`src/rtl/serial_subtractor.sv`:
```
// Bit-serial unsigned subtractor: computes a - b LSB first, one bit per clock,
// behind a start/busy/done handshake. Borrow-out is reported as emprunt.

module serial_subtractor_cell (
  input  logic x,
  input  logic y,
  input  logic bin,
  output logic d,
  output logic bout
);
  // Full-subtractor: mirror of the adder cell with borrow in place of carry.
  assign d    = x ^ y ^ bin;
  assign bout = (~x & y) | (~(x ^ y) & bin);
endmodule

module serial_subtractor #(
  parameter int unsigned WIDTH = 8
) (
  input  logic             clk,
  input  logic             reset,
  input  logic             start,
  input  logic [WIDTH-1:0] a,
  input  logic [WIDTH-1:0] b,
  output logic             busy,
  output logic             done,
  output logic [WIDTH-1:0] diff,
  output logic             emprunt
);

  localparam int unsigned CW = $clog2(WIDTH);

  localparam logic [1:0] S_IDLE = 2'd0;
  localparam logic [1:0] S_RUN  = 2'd1;
  localparam logic [1:0] S_DONE = 2'd2;

  localparam logic [CW-1:0] CNT_LAST = CW'(WIDTH - 1);

  logic [1:0]       state_q, state_d;
  logic [CW-1:0]    cnt_q,   cnt_d;
  logic [WIDTH-1:0] sa_q,    sa_d;
  logic [WIDTH-1:0] sb_q,    sb_d;
  logic [WIDTH-1:0] res_q,   res_d;
  logic             br_q,    br_d;
  logic [WIDTH-1:0] diff_q,  diff_d;
  logic             emp_q,   emp_d;

  logic             bit_d;
  logic             br_next;
  logic [WIDTH-1:0] res_shifted;

  serial_subtractor_cell u_cell (
    .x    (sa_q[0]),
    .y    (sb_q[0]),
    .bin  (br_q),
    .d    (bit_d),
    .bout (br_next)
  );

  assign res_shifted = {bit_d, res_q[WIDTH-1:1]};

  always_comb begin
    state_d = state_q;
    cnt_d   = cnt_q;
    sa_d    = sa_q;
    sb_d    = sb_q;
    res_d   = res_q;
    br_d    = br_q;
    diff_d  = diff_q;
    emp_d   = emp_q;

    case (state_q)
      S_IDLE, S_DONE: begin
        if (start) begin
          // diff/emprunt are left untouched so the previous result stays readable.
          state_d = S_RUN;
          sa_d    = a;
          sb_d    = b;
          br_d    = 1'b0;
          cnt_d   = '0;
        end else begin
          state_d = S_IDLE;
        end
      end

      S_RUN: begin
        sa_d  = {1'b0, sa_q[WIDTH-1:1]};
        sb_d  = {1'b0, sb_q[WIDTH-1:1]};
        res_d = res_shifted;
        br_d  = br_next;
        if (cnt_q == CNT_LAST) begin
          // Counter holds on the last bit so it never wraps inside an operation.
          diff_d  = res_shifted;
          emp_d   = br_next;
          state_d = S_DONE;
        end else begin
          cnt_d = cnt_q + CW'(1);
        end
      end

      default: state_d = S_IDLE;
    endcase
  end

  always_ff @(posedge clk or posedge reset) begin
    if (reset) begin
      state_q <= S_IDLE;
      cnt_q   <= '0;
      sa_q    <= '0;
      sb_q    <= '0;
      res_q   <= '0;
      br_q    <= 1'b0;
      diff_q  <= '0;
      emp_q   <= 1'b0;
    end else begin
      state_q <= state_d;
      cnt_q   <= cnt_d;
      sa_q    <= sa_d;
      sb_q    <= sb_d;
      res_q   <= res_d;
      br_q    <= br_d;
      diff_q  <= diff_d;
      emp_q   <= emp_d;
    end
  end

  assign busy    = (state_q == S_RUN);
  assign done    = (state_q == S_DONE);
  assign diff    = diff_q;
  assign emprunt = emp_q;

endmodule

```
`config.mk`:
```
export PLATFORM = asap7
export DESIGN_NAME = serial_subtractor
export DESIGN_NICKNAME = d
export VERILOG_FILES = /design/src/rtl/serial_subtractor.sv
export SDC_FILE = /design/constraint.sdc
export NUM_CORES = 1
export LEC_CHECK = 0
export BUFFER_PORTS_ARGS = -buffer_cell BUFx2_ASAP7_75t_R
export CAP_MARGIN = 30
export CORE_ASPECT_RATIO = 1.4
export CORE_MARGIN = 3
export CORE_UTILIZATION = 51
export CORNER = WC
export DETAILED_ROUTE_END_ITERATION = 16
export GPL_TIMING_DRIVEN = 1
export PLACE_DENSITY_LB_ADDON = 0.15
export SYNTH_ARGS = -nofsm -noshare
export SYNTH_HDL_FRONTEND = slang
export SYNTH_SLANG_ARGS = --single-unit
```
`constraint.sdc`:
```
# times in ps, capacitances in fF
create_clock -name clk -period 350 [get_ports clk]
set_input_delay 87.5 -clock clk [delete_from_list [all_inputs] [get_ports clk]]
set_output_delay 87.5 -clock clk [all_outputs]
set_load 1 [all_outputs]
```
## After elaboration in Yosys (flattened, before gate mapping)

Index checks and enable logic that the tools add are counted.

- $add $sub $neg: 1
- $mul: 0
- Divide/modulo/power cells: 0
- $lt $le $gt $ge: 0
- Equality and inequality tests: 6
- Shifts and indexed selects: 0
- Multiplexer cells: 12
- Bitwise operators: 7
- Reduce and logical (&&, ||, !) cells: 6

Operator list:

| operator | count |
|---|---|
| 8-bit one-hot mux with 2 select lines | 2 |
| 8-bit 2-to-1 mux | 2 |
| 3-bit 2-to-1 mux | 2 |
| 3-bit one-hot mux with 2 select lines | 1 |
| 2-bit inequality test, second input constant | 2 |
| 2-bit one-hot mux with 2 select lines | 1 |
| 2-bit AND reduction | 2 |
| 3-bit by 1-bit adder with 3-bit output, second input constant | 1 |
| 3-bit equality test, second input constant | 1 |
| 3-bit AND reduction | 1 |
| 1-bit bitwise AND | 2 |
| 2-bit by 1-bit equality test with 1-bit output, second input constant | 1 |
| 2-bit equality test, second input constant | 1 |
| 2-bit zero test | 1 |
| 1-bit 2-to-1 mux | 2 |
| 2-bit 2-to-1 mux | 1 |
| 2-bit by 1-bit inequality test with 1-bit output, second input constant | 1 |
| 1-bit inverter | 2 |
| 1-bit one-hot mux with 2 select lines | 1 |
| 2-bit nonzero test | 1 |
| 2-bit OR reduction | 1 |
| 1-bit bitwise XOR | 2 |
| 1-bit bitwise OR | 1 |

- Register bits: 39
- Latch bits: 0
- RAM bits: 0
- Bits in read-only memories: 0
- Output and inout port bits: 11
- Memories kept: 0

## Logic depth before layout (Yosys ltp)

Gate-level depths: netlist of run 1.

- Depth in word-level cells: 5
- Depth in mapped cells: 6
- Mapped depth without buffers: 4

## By module

A second synthesis of run 1 with hierarchy kept.

- Cells, all modules: 170
- Area total of the unflattened synthesis: 26.696 µm²

By module, submodules not included:

| module | times used | cells an instance | area an instance (µm²) |
|---|---|---|---|
| serial_subtractor | 1 | 167 | 26.346 |
| serial_subtractor_cell | 1 | 3 | 0.350 |

## Least setup slack after synthesis of run 1

OpenSTA, ideal clock, no wires.

- Path type: register -> register
- Start point: reg cnt_q[0]
- End point: reg diff_q[7] (netlist: diff[7])
- Data arrival time: 302.6 ps
- Data required time: 316.0 ps
- Setup slack: 13.4 ps
- Cell stages (with the launch flop): 6
- Clock period less this slack: 336.6 ps
- Path through: DFFASRHQNx1 OR3x1 OR3x1 BUFx6f INVx5 OA21x2

- Longest elaborated chain between the ends: 2

Ends and longest elaborated chain:

| element | RTL line | source |
|---|---|---|
| from (decl) | 39 | `logic [CW-1:0] cnt_q, cnt_d;` |
| from (signal assigned) | 116 | `cnt_q <= cnt_d;` |
| 3-bit equality test | 90 | `if (cnt_q == CNT_LAST) begin` |
| 2-bit AND reduction (no line) | - |  |
| to (signal assigned) | 121 | `diff_q <= diff_d;` |
| to (decl) | 44 | `logic [WIDTH-1:0] diff_q, diff_d;` |

Every way passes these cells.
A chain may end at the register's enable or synchronous reset.

## Worst setup path in the final report of run 1

- Start point: reg state_q[0]
- End point: reg diff_q[3] (netlist: diff[3])

- Longest elaborated chain between the ends: 2

Ends and longest elaborated chain:

| element | RTL line | source |
|---|---|---|
| from (decl) | 38 | `logic [1:0] state_q, state_d;` |
| from (signal assigned) | 115 | `state_q <= state_d;` |
| 2-bit by 1-bit equality test with 1-bit output | 71 | `case (state_q)` |
| 2-bit AND reduction (no line) | - |  |

Every way passes these cells.

==> results of run 1 <==
cells by family (layout without fill, tap and decap cells):
family                     after synthesis  in the layout  share of synthesized area
and+or+nand+nor                         39             39                      0.137
other                                    1             38                    0.00162
DFF                                     38             38                      0.534
xor gates and xnor gates                 1              1                    0.00595
AOI/OAI and AO/OA                       40             42                      0.186
buffers and inverters                   51             88                      0.128
adders and majority gates                1              1                    0.00757
report_power, final:
group | internal (mW) | switching, mW
clock network | 0.0304 | 0.0319
registers | 0.169 | 0.0261
logic | 0.115 | 0.124
cells in the final DEF, fill, tap and decap left out:
cell type | netlist | routed
INVx1 | 32 | 31
OAI22x1 | 1 | 1
AO21x1 | 2 | 2
BUFx10 | 0 | 1
INVx5 | 2 | 2
AO221x1 | 14 | 14
INVx2 | 1 | 2
BUFx6f | 2 | 5
AND4x1 | 8 | 8
AND3x1 | 20 | 20
AND2x4 | 0 | 1
DFFASRHQNx1 | 38 | 38
AND2x2 | 2 | 1
OA21x2 | 3 | 5
AOI21x1 | 15 | 15
NOR3x1 | 1 | 1
BUFx2 | 9 | 44
XOR2x2 | 1 | 1
INVx8 | 1 | 1
AO32x1 | 4 | 4
OR4x1 | 2 | 2
BUFx8 | 0 | 1
OR3x1 | 4 | 4
OA211x2 | 1 | 1
NAND2x2 | 1 | 2
FAx1 | 1 | 1
TIEHIx1 | 1 | 38
BUFx4f | 0 | 1
path summary, 6_finish.rpt:
check	depth (start not counted)	start	to	slack, ps
setup reg to reg	6	state_q[0]$_DFFE_PP0P_	diff[3]$_DFFE_PP0P_	-38
hold / removal	2	a[7]	sa_q[7]$_DFFE_PP0P_	35
hold reg to reg	1	diff[0]$_DFFE_PP0P_	diff[0]$_DFFE_PP0P_	83
setup / recovery	6	state_q[0]$_DFFE_PP0P_	diff[3]$_DFFE_PP0P_	-38
min in group asynchronous	2	reset	cnt_q[1]$_DFFE_PP0P_	61
max in group asynchronous	2	reset	res_q[3]$_DFFE_PP0P_	228
critical path, delay by kind of cell, from the launching register on:
family,cells,cell delay (ps)
AND/OR/NAND/NOR,1,73
AO/OA/AOI/OAI,1,20
flip-flops,1,102
buffers and inverters,4,159
repair_timing:
action / CTS / global route
gates resized for setup: 9 / 4
endpoints found under the hold margin: 0 / 0
cloned: 1 / 1
setup buffers: 5 / 1
pin swaps: 1 / 1
endpoints found under the setup margin: 2 / 30
hold buffers: 0 / 0
metrics by stage:
stage	cell area (sq um)	hold slack, ps	total power, mW	util	setup TNS [ps]
2_1_floorplan	28.6	79.5	0.392	-	0
3_3_place_gp	31.6	82.8	0.410	0.638	0
3_5_place_dp	31.6	85.0	0.416	0.638	0
4_1_cts	33.2	34.3	0.491	0.671	-660
5_1_grt	33.4	30.5	0.518	0.677	-976
6_report	33.4	35.1	0.496	0.677	-827
state kept, by name (all words and copies together) (netlist names):
register  flops
diff          8
sa_q          8
sb_q          8
res_q         7
cnt_q         3
state_q       2
br_q          1
emprunt       1
routing by layer:
metal	GRT usage	routed length, um	share of wire	vias to the layer above
M7	0	0	0	-
M1	-	-	-	697
M3	0.0759	279	0.51	100
M5	0.0177	29	0.053	0
M6	0	0	0	0
M2	0.0655	171	0.31	1048
M4	0.0256	70	0.13	21
cell type report:
type                            count  area, sq um
Inverter                           36         1.82
Sequential cell                    38         14.4
Clock buffer                        8        0.816
Tap cell                           60         1.75
Tie cell                           38         1.66
Timing Repair Buffer               44         3.62
Multi-Input combinational cell     83         9.37
Fill cell                         280         16.0
==> flow_summary.ini, run 1 <==
[outcome]
outcome = finished, violations left
failed_checks = negative setup slack

[die]
die_area_sq_um = 177
start_util = 0.545
die_x_um = 12.1
ios = 30
core_sq_um = 49.4
rows = 30
die_h_um = 14.6

[clocking]
cts.sinks = 38
cts_tree = built
cts_inserted_buffers = 5
path_clk_slew_ps = 55
cts_buffer_depth = 2
clkLatencyLatePin_ps = 80
htreeDepth = 2
cts-root-buf = BUFx2

[timing]
setup_slack_ps = -37.7
fin_crit_sh = 1.11
slew_viol_final = 0
maxSlewHeadroom = 0.229
setup_viol = 30
rsz0062_at_grt = yes
max_freq_mhz = 2580
fin_crit_ps = 388
skew_ps = 8.97
hold_violations = 0
max_slew.worst_pin.slew_ps = 247

[final_layout]
nets = 266
layout-drive-gt1-share = 0.275
syn_to_final_growth_pct = 24.1
fin_cells = 307
antennaDiodeCount = 0

[logic_synthesis]
ys_seq_elements = 38
synth.avg_cell_area_sq_um = 0.158
synth.distinct_cells = 27
syn_inst = 171
yosysTopAreaCell = DFFASRHQNx1
yosys-top-cells-count = 38 x DFFASRHQNx1, 32 x INVx1, 20 x AND3x1
synth_area_sq_um = 27.0
synth_ff_type = DFFASRHQNx1
yosys_warnings = 1
synth_most_common_cell = DFFASRHQNx1
async_flop_share = 1.00
ys_seq_area_frac = 0.534
synth_top_cell_area_share = 0.534
synth_area_leaders = DFFASRHQNx1 53%, AO221x1 7.6%, AND3x1 6.5%

[critical_path]
crit_slowest_cell = DFFASRHQNx1
critical_path_class = flop to flop
cp.arrival_ps = 438
cp-end-kind = flop
crit_top_cell = BUFx6f
path_cells = BUFx6f > BUFx6f > BUFx2 > OR3x1 > BUFx6f > AOI21x1
required_ps = 400
worstPathMaxFanout = 11
critical-path-max-stage-delay_ps = 102
startpoint_type = flop

[power]
power.leakage_nw = 283
peakVddDrop_uv = 3370
power_density_mw_per_mm2 = 14800

[placed_design]
dp.cells = 291
gp_congestion = 0.497
port_buffers = 29
dp_slack_ps = 24.4
hpwl_um = 399

[hold_path]
hp-class = input pin to flop

[grt]
grt_pass1_wl_um = 862
grt_max_degree = 39
grt.overflow.total = 0
grt_pass1_vias = 1780
grt_usage = 0.0376

[detailed_routing]
post_drt_wl_per_cell_um = 1.79
num_vias = 1866
drt_iter0_drc = 119
via_per_inst = 6.08
antenna_left = 0
dr.pass1.iters = 2
drc = 0
finalWirelength_um = 551

[run]
maxCapViolCount = 0
No activity file was read; power rests on OpenSTA's default activity.
==> inputs of run 2 (changes only) <==
--- a/config.mk
+++ b/config.mk
@@ -13,6 +13,7 @@
 export CORNER = WC
 export DETAILED_ROUTE_END_ITERATION = 16
 export GPL_TIMING_DRIVEN = 1
+export MAX_ROUTING_LAYER = M5
 export PLACE_DENSITY_LB_ADDON = 0.15
 export SYNTH_ARGS = -nofsm -noshare
 export SYNTH_HDL_FRONTEND = slang
==> flow_summary.ini, run 2 (synthesis gave the netlist of run 1 again) <==
[final_layout]
multi_input_comb_area_sq_um = 9.37
n_fill_cell = 280
antennaDiodeCount = 0
nets = 266
final_cell_mix = 44 x BUFx2, 38 x DFFASRHQNx1, 38 x TIEHIx1, 31 x INVx1, 20 x AND3x1
layout-drive-gt1-share = 0.275
fin_cells = 307
register_area_sq_um = 14.4
mostFrequentLayoutCell = BUFx2
syn_to_final_growth_pct = 24.1

[placed_design]
hpwl_um = 399
port_buffers = 29
gp_congestion = 0.518
dp.cells = 291

[detailed_routing]
num_vias = 1875
post_drt_wl_per_cell_um = 1.81
via_per_inst = 6.11
finalWirelength_um = 555
drc = 0
dr.pass1.iters = 4
antenna_left = 0
drt_iter0_drc = 110

[critical_path]
required_ps = 399
worstPathMaxFanout = 11
cp-end-kind = flop
path_depth = 6
path_cells = BUFx6f > BUFx6f > BUFx2 > OR3x1 > BUFx6f > AOI21x1
critical-path-max-stage-delay_ps = 103
crit_slowest_cell = DFFASRHQNx1
startpoint_type = flop
cp.arrival_ps = 439
crit_buf_inv = 4
critical_path_class = flop to flop
crit_top_cell = BUFx6f
cp_top_family = buffers and inverters
r2r_cells = 6

[run]
maxCapViolCount = 0

[clocking]
path_clk_slew_ps = 56
cts.sinks = 38
cts_inserted_buffers = 5
cts-root-buf = BUFx2
cts_hold_buffers = 0
cts_buffer_depth = 2
cts_tree = built
htreeDepth = 2
clkLatencyLatePin_ps = 81

[die]
die_x_um = 12.1
ios = 30
start_util = 0.545
die_h_um = 14.6
die_area_sq_um = 177
rows = 30
core_sq_um = 49.4

[timing]
setup_viol = 30
skew_ps = 9.31
fin_crit_sh = 1.11
setup_slack_ps = -39.3
maxSlewHeadroom = 0.218
max_freq_mhz = 2570
finalHoldWorstSlack_ps = 34.1
rsz0062_at_grt = yes
hold_violations = 0
slew_viol_final = 0
max_slew.worst_pin.slew_ps = 250
fin_crit_ps = 389

[power]
power.leakage_nw = 283
finalPower_mw = 0.497
power_density_mw_per_mm2 = 14800
peakVddDrop_uv = 3370

[grt]
grt.overflow.total = 0
grt_pass1_vias = 1764
grt_pass1_wl_um = 865
grt_max_degree = 39
grt_usage = 0.0489

[outcome]
outcome = finished, violations left
failed_checks = negative setup slack

[hold_path]
hp-class = input pin to flop
whs_path_depth = 2
run 2: metrics by stage:
stage | cell area (sq um) | util | worst slack, ps | setup TNS, ps
detailed placement | 31.6 | 0.638 | 24.4 | 0
CTS | 33.2 | 0.671 | -37.1 | -662
floorplan | 28.6 | - | 13.4 | 0
finish | 33.4 | 0.677 | -39.3 | -845
global placement | 31.6 | 0.638 | 29.0 | 0
global route | 33.4 | 0.677 | -43.9 | -975
run 2: timing repair:
| item | in CTS | in global routing |
|---|---|---|
| resized for setup | 9 | 4 |
| setup buffers | 5 | 1 |
| gates cloned | 1 | 1 |
| pin swaps | 1 | 1 |
| endpoints found under the setup margin | 2 | 30 |
| hold endpoints to repair | 0 | 0 |
run 2: final cells by class:
cell class,instances,area share
sequential,38,0.431
tie,38,0.0497
clock buffer,8,0.0244
tap,60,0.0523
timing repair buffer,44,0.108
multi-input combinational,83,0.280
inverter,36,0.0545
run 2: path summary, 6_finish.rpt:
check	from	endpoint	slack, ps
min	a[7]	sa_q[7]$_DFFE_PP0P_	34
max in group asynchronous	reset	res_q[4]$_DFFE_PP0P_	228
min reg2reg	diff[0]$_DFFE_PP0P_	diff[0]$_DFFE_PP0P_	83
min in group asynchronous	reset	diff[6]$_DFFE_PP0P_	62
max reg2reg	state_q[0]$_DFFE_PP0P_	diff[3]$_DFFE_PP0P_	-39
max	state_q[0]$_DFFE_PP0P_	diff[3]$_DFFE_PP0P_	-39
run 2: per-layer routing:
metal	up-vias	wire length, um	global-route usage
M7	-	0	-
M6	0	0	-
M5	0	30	0.0177
M4	21	70	0.0232
M3	116	283	0.0761
M2	1041	172	0.0669
M1	697	-	-
run 2: worst reg2reg max path: stages (launching register included):
cell         delay (ps)
DFFASRHQNx1         103
BUFx6f               39
BUFx6f               27
BUFx2                50
OR3x1                74
BUFx6f               44
AOI21x1              22
run 2: report_power, final:
| group | leakage [nW] | internal [mW] | switching (mW) |
|---|---|---|---|
| combinational | 176 | 0.115 | 0.124 |
| sequential | 93.4 | 0.169 | 0.0261 |
| clock | 13.2 | 0.0304 | 0.0319 |
| total | 283 | 0.314 | 0.182 |
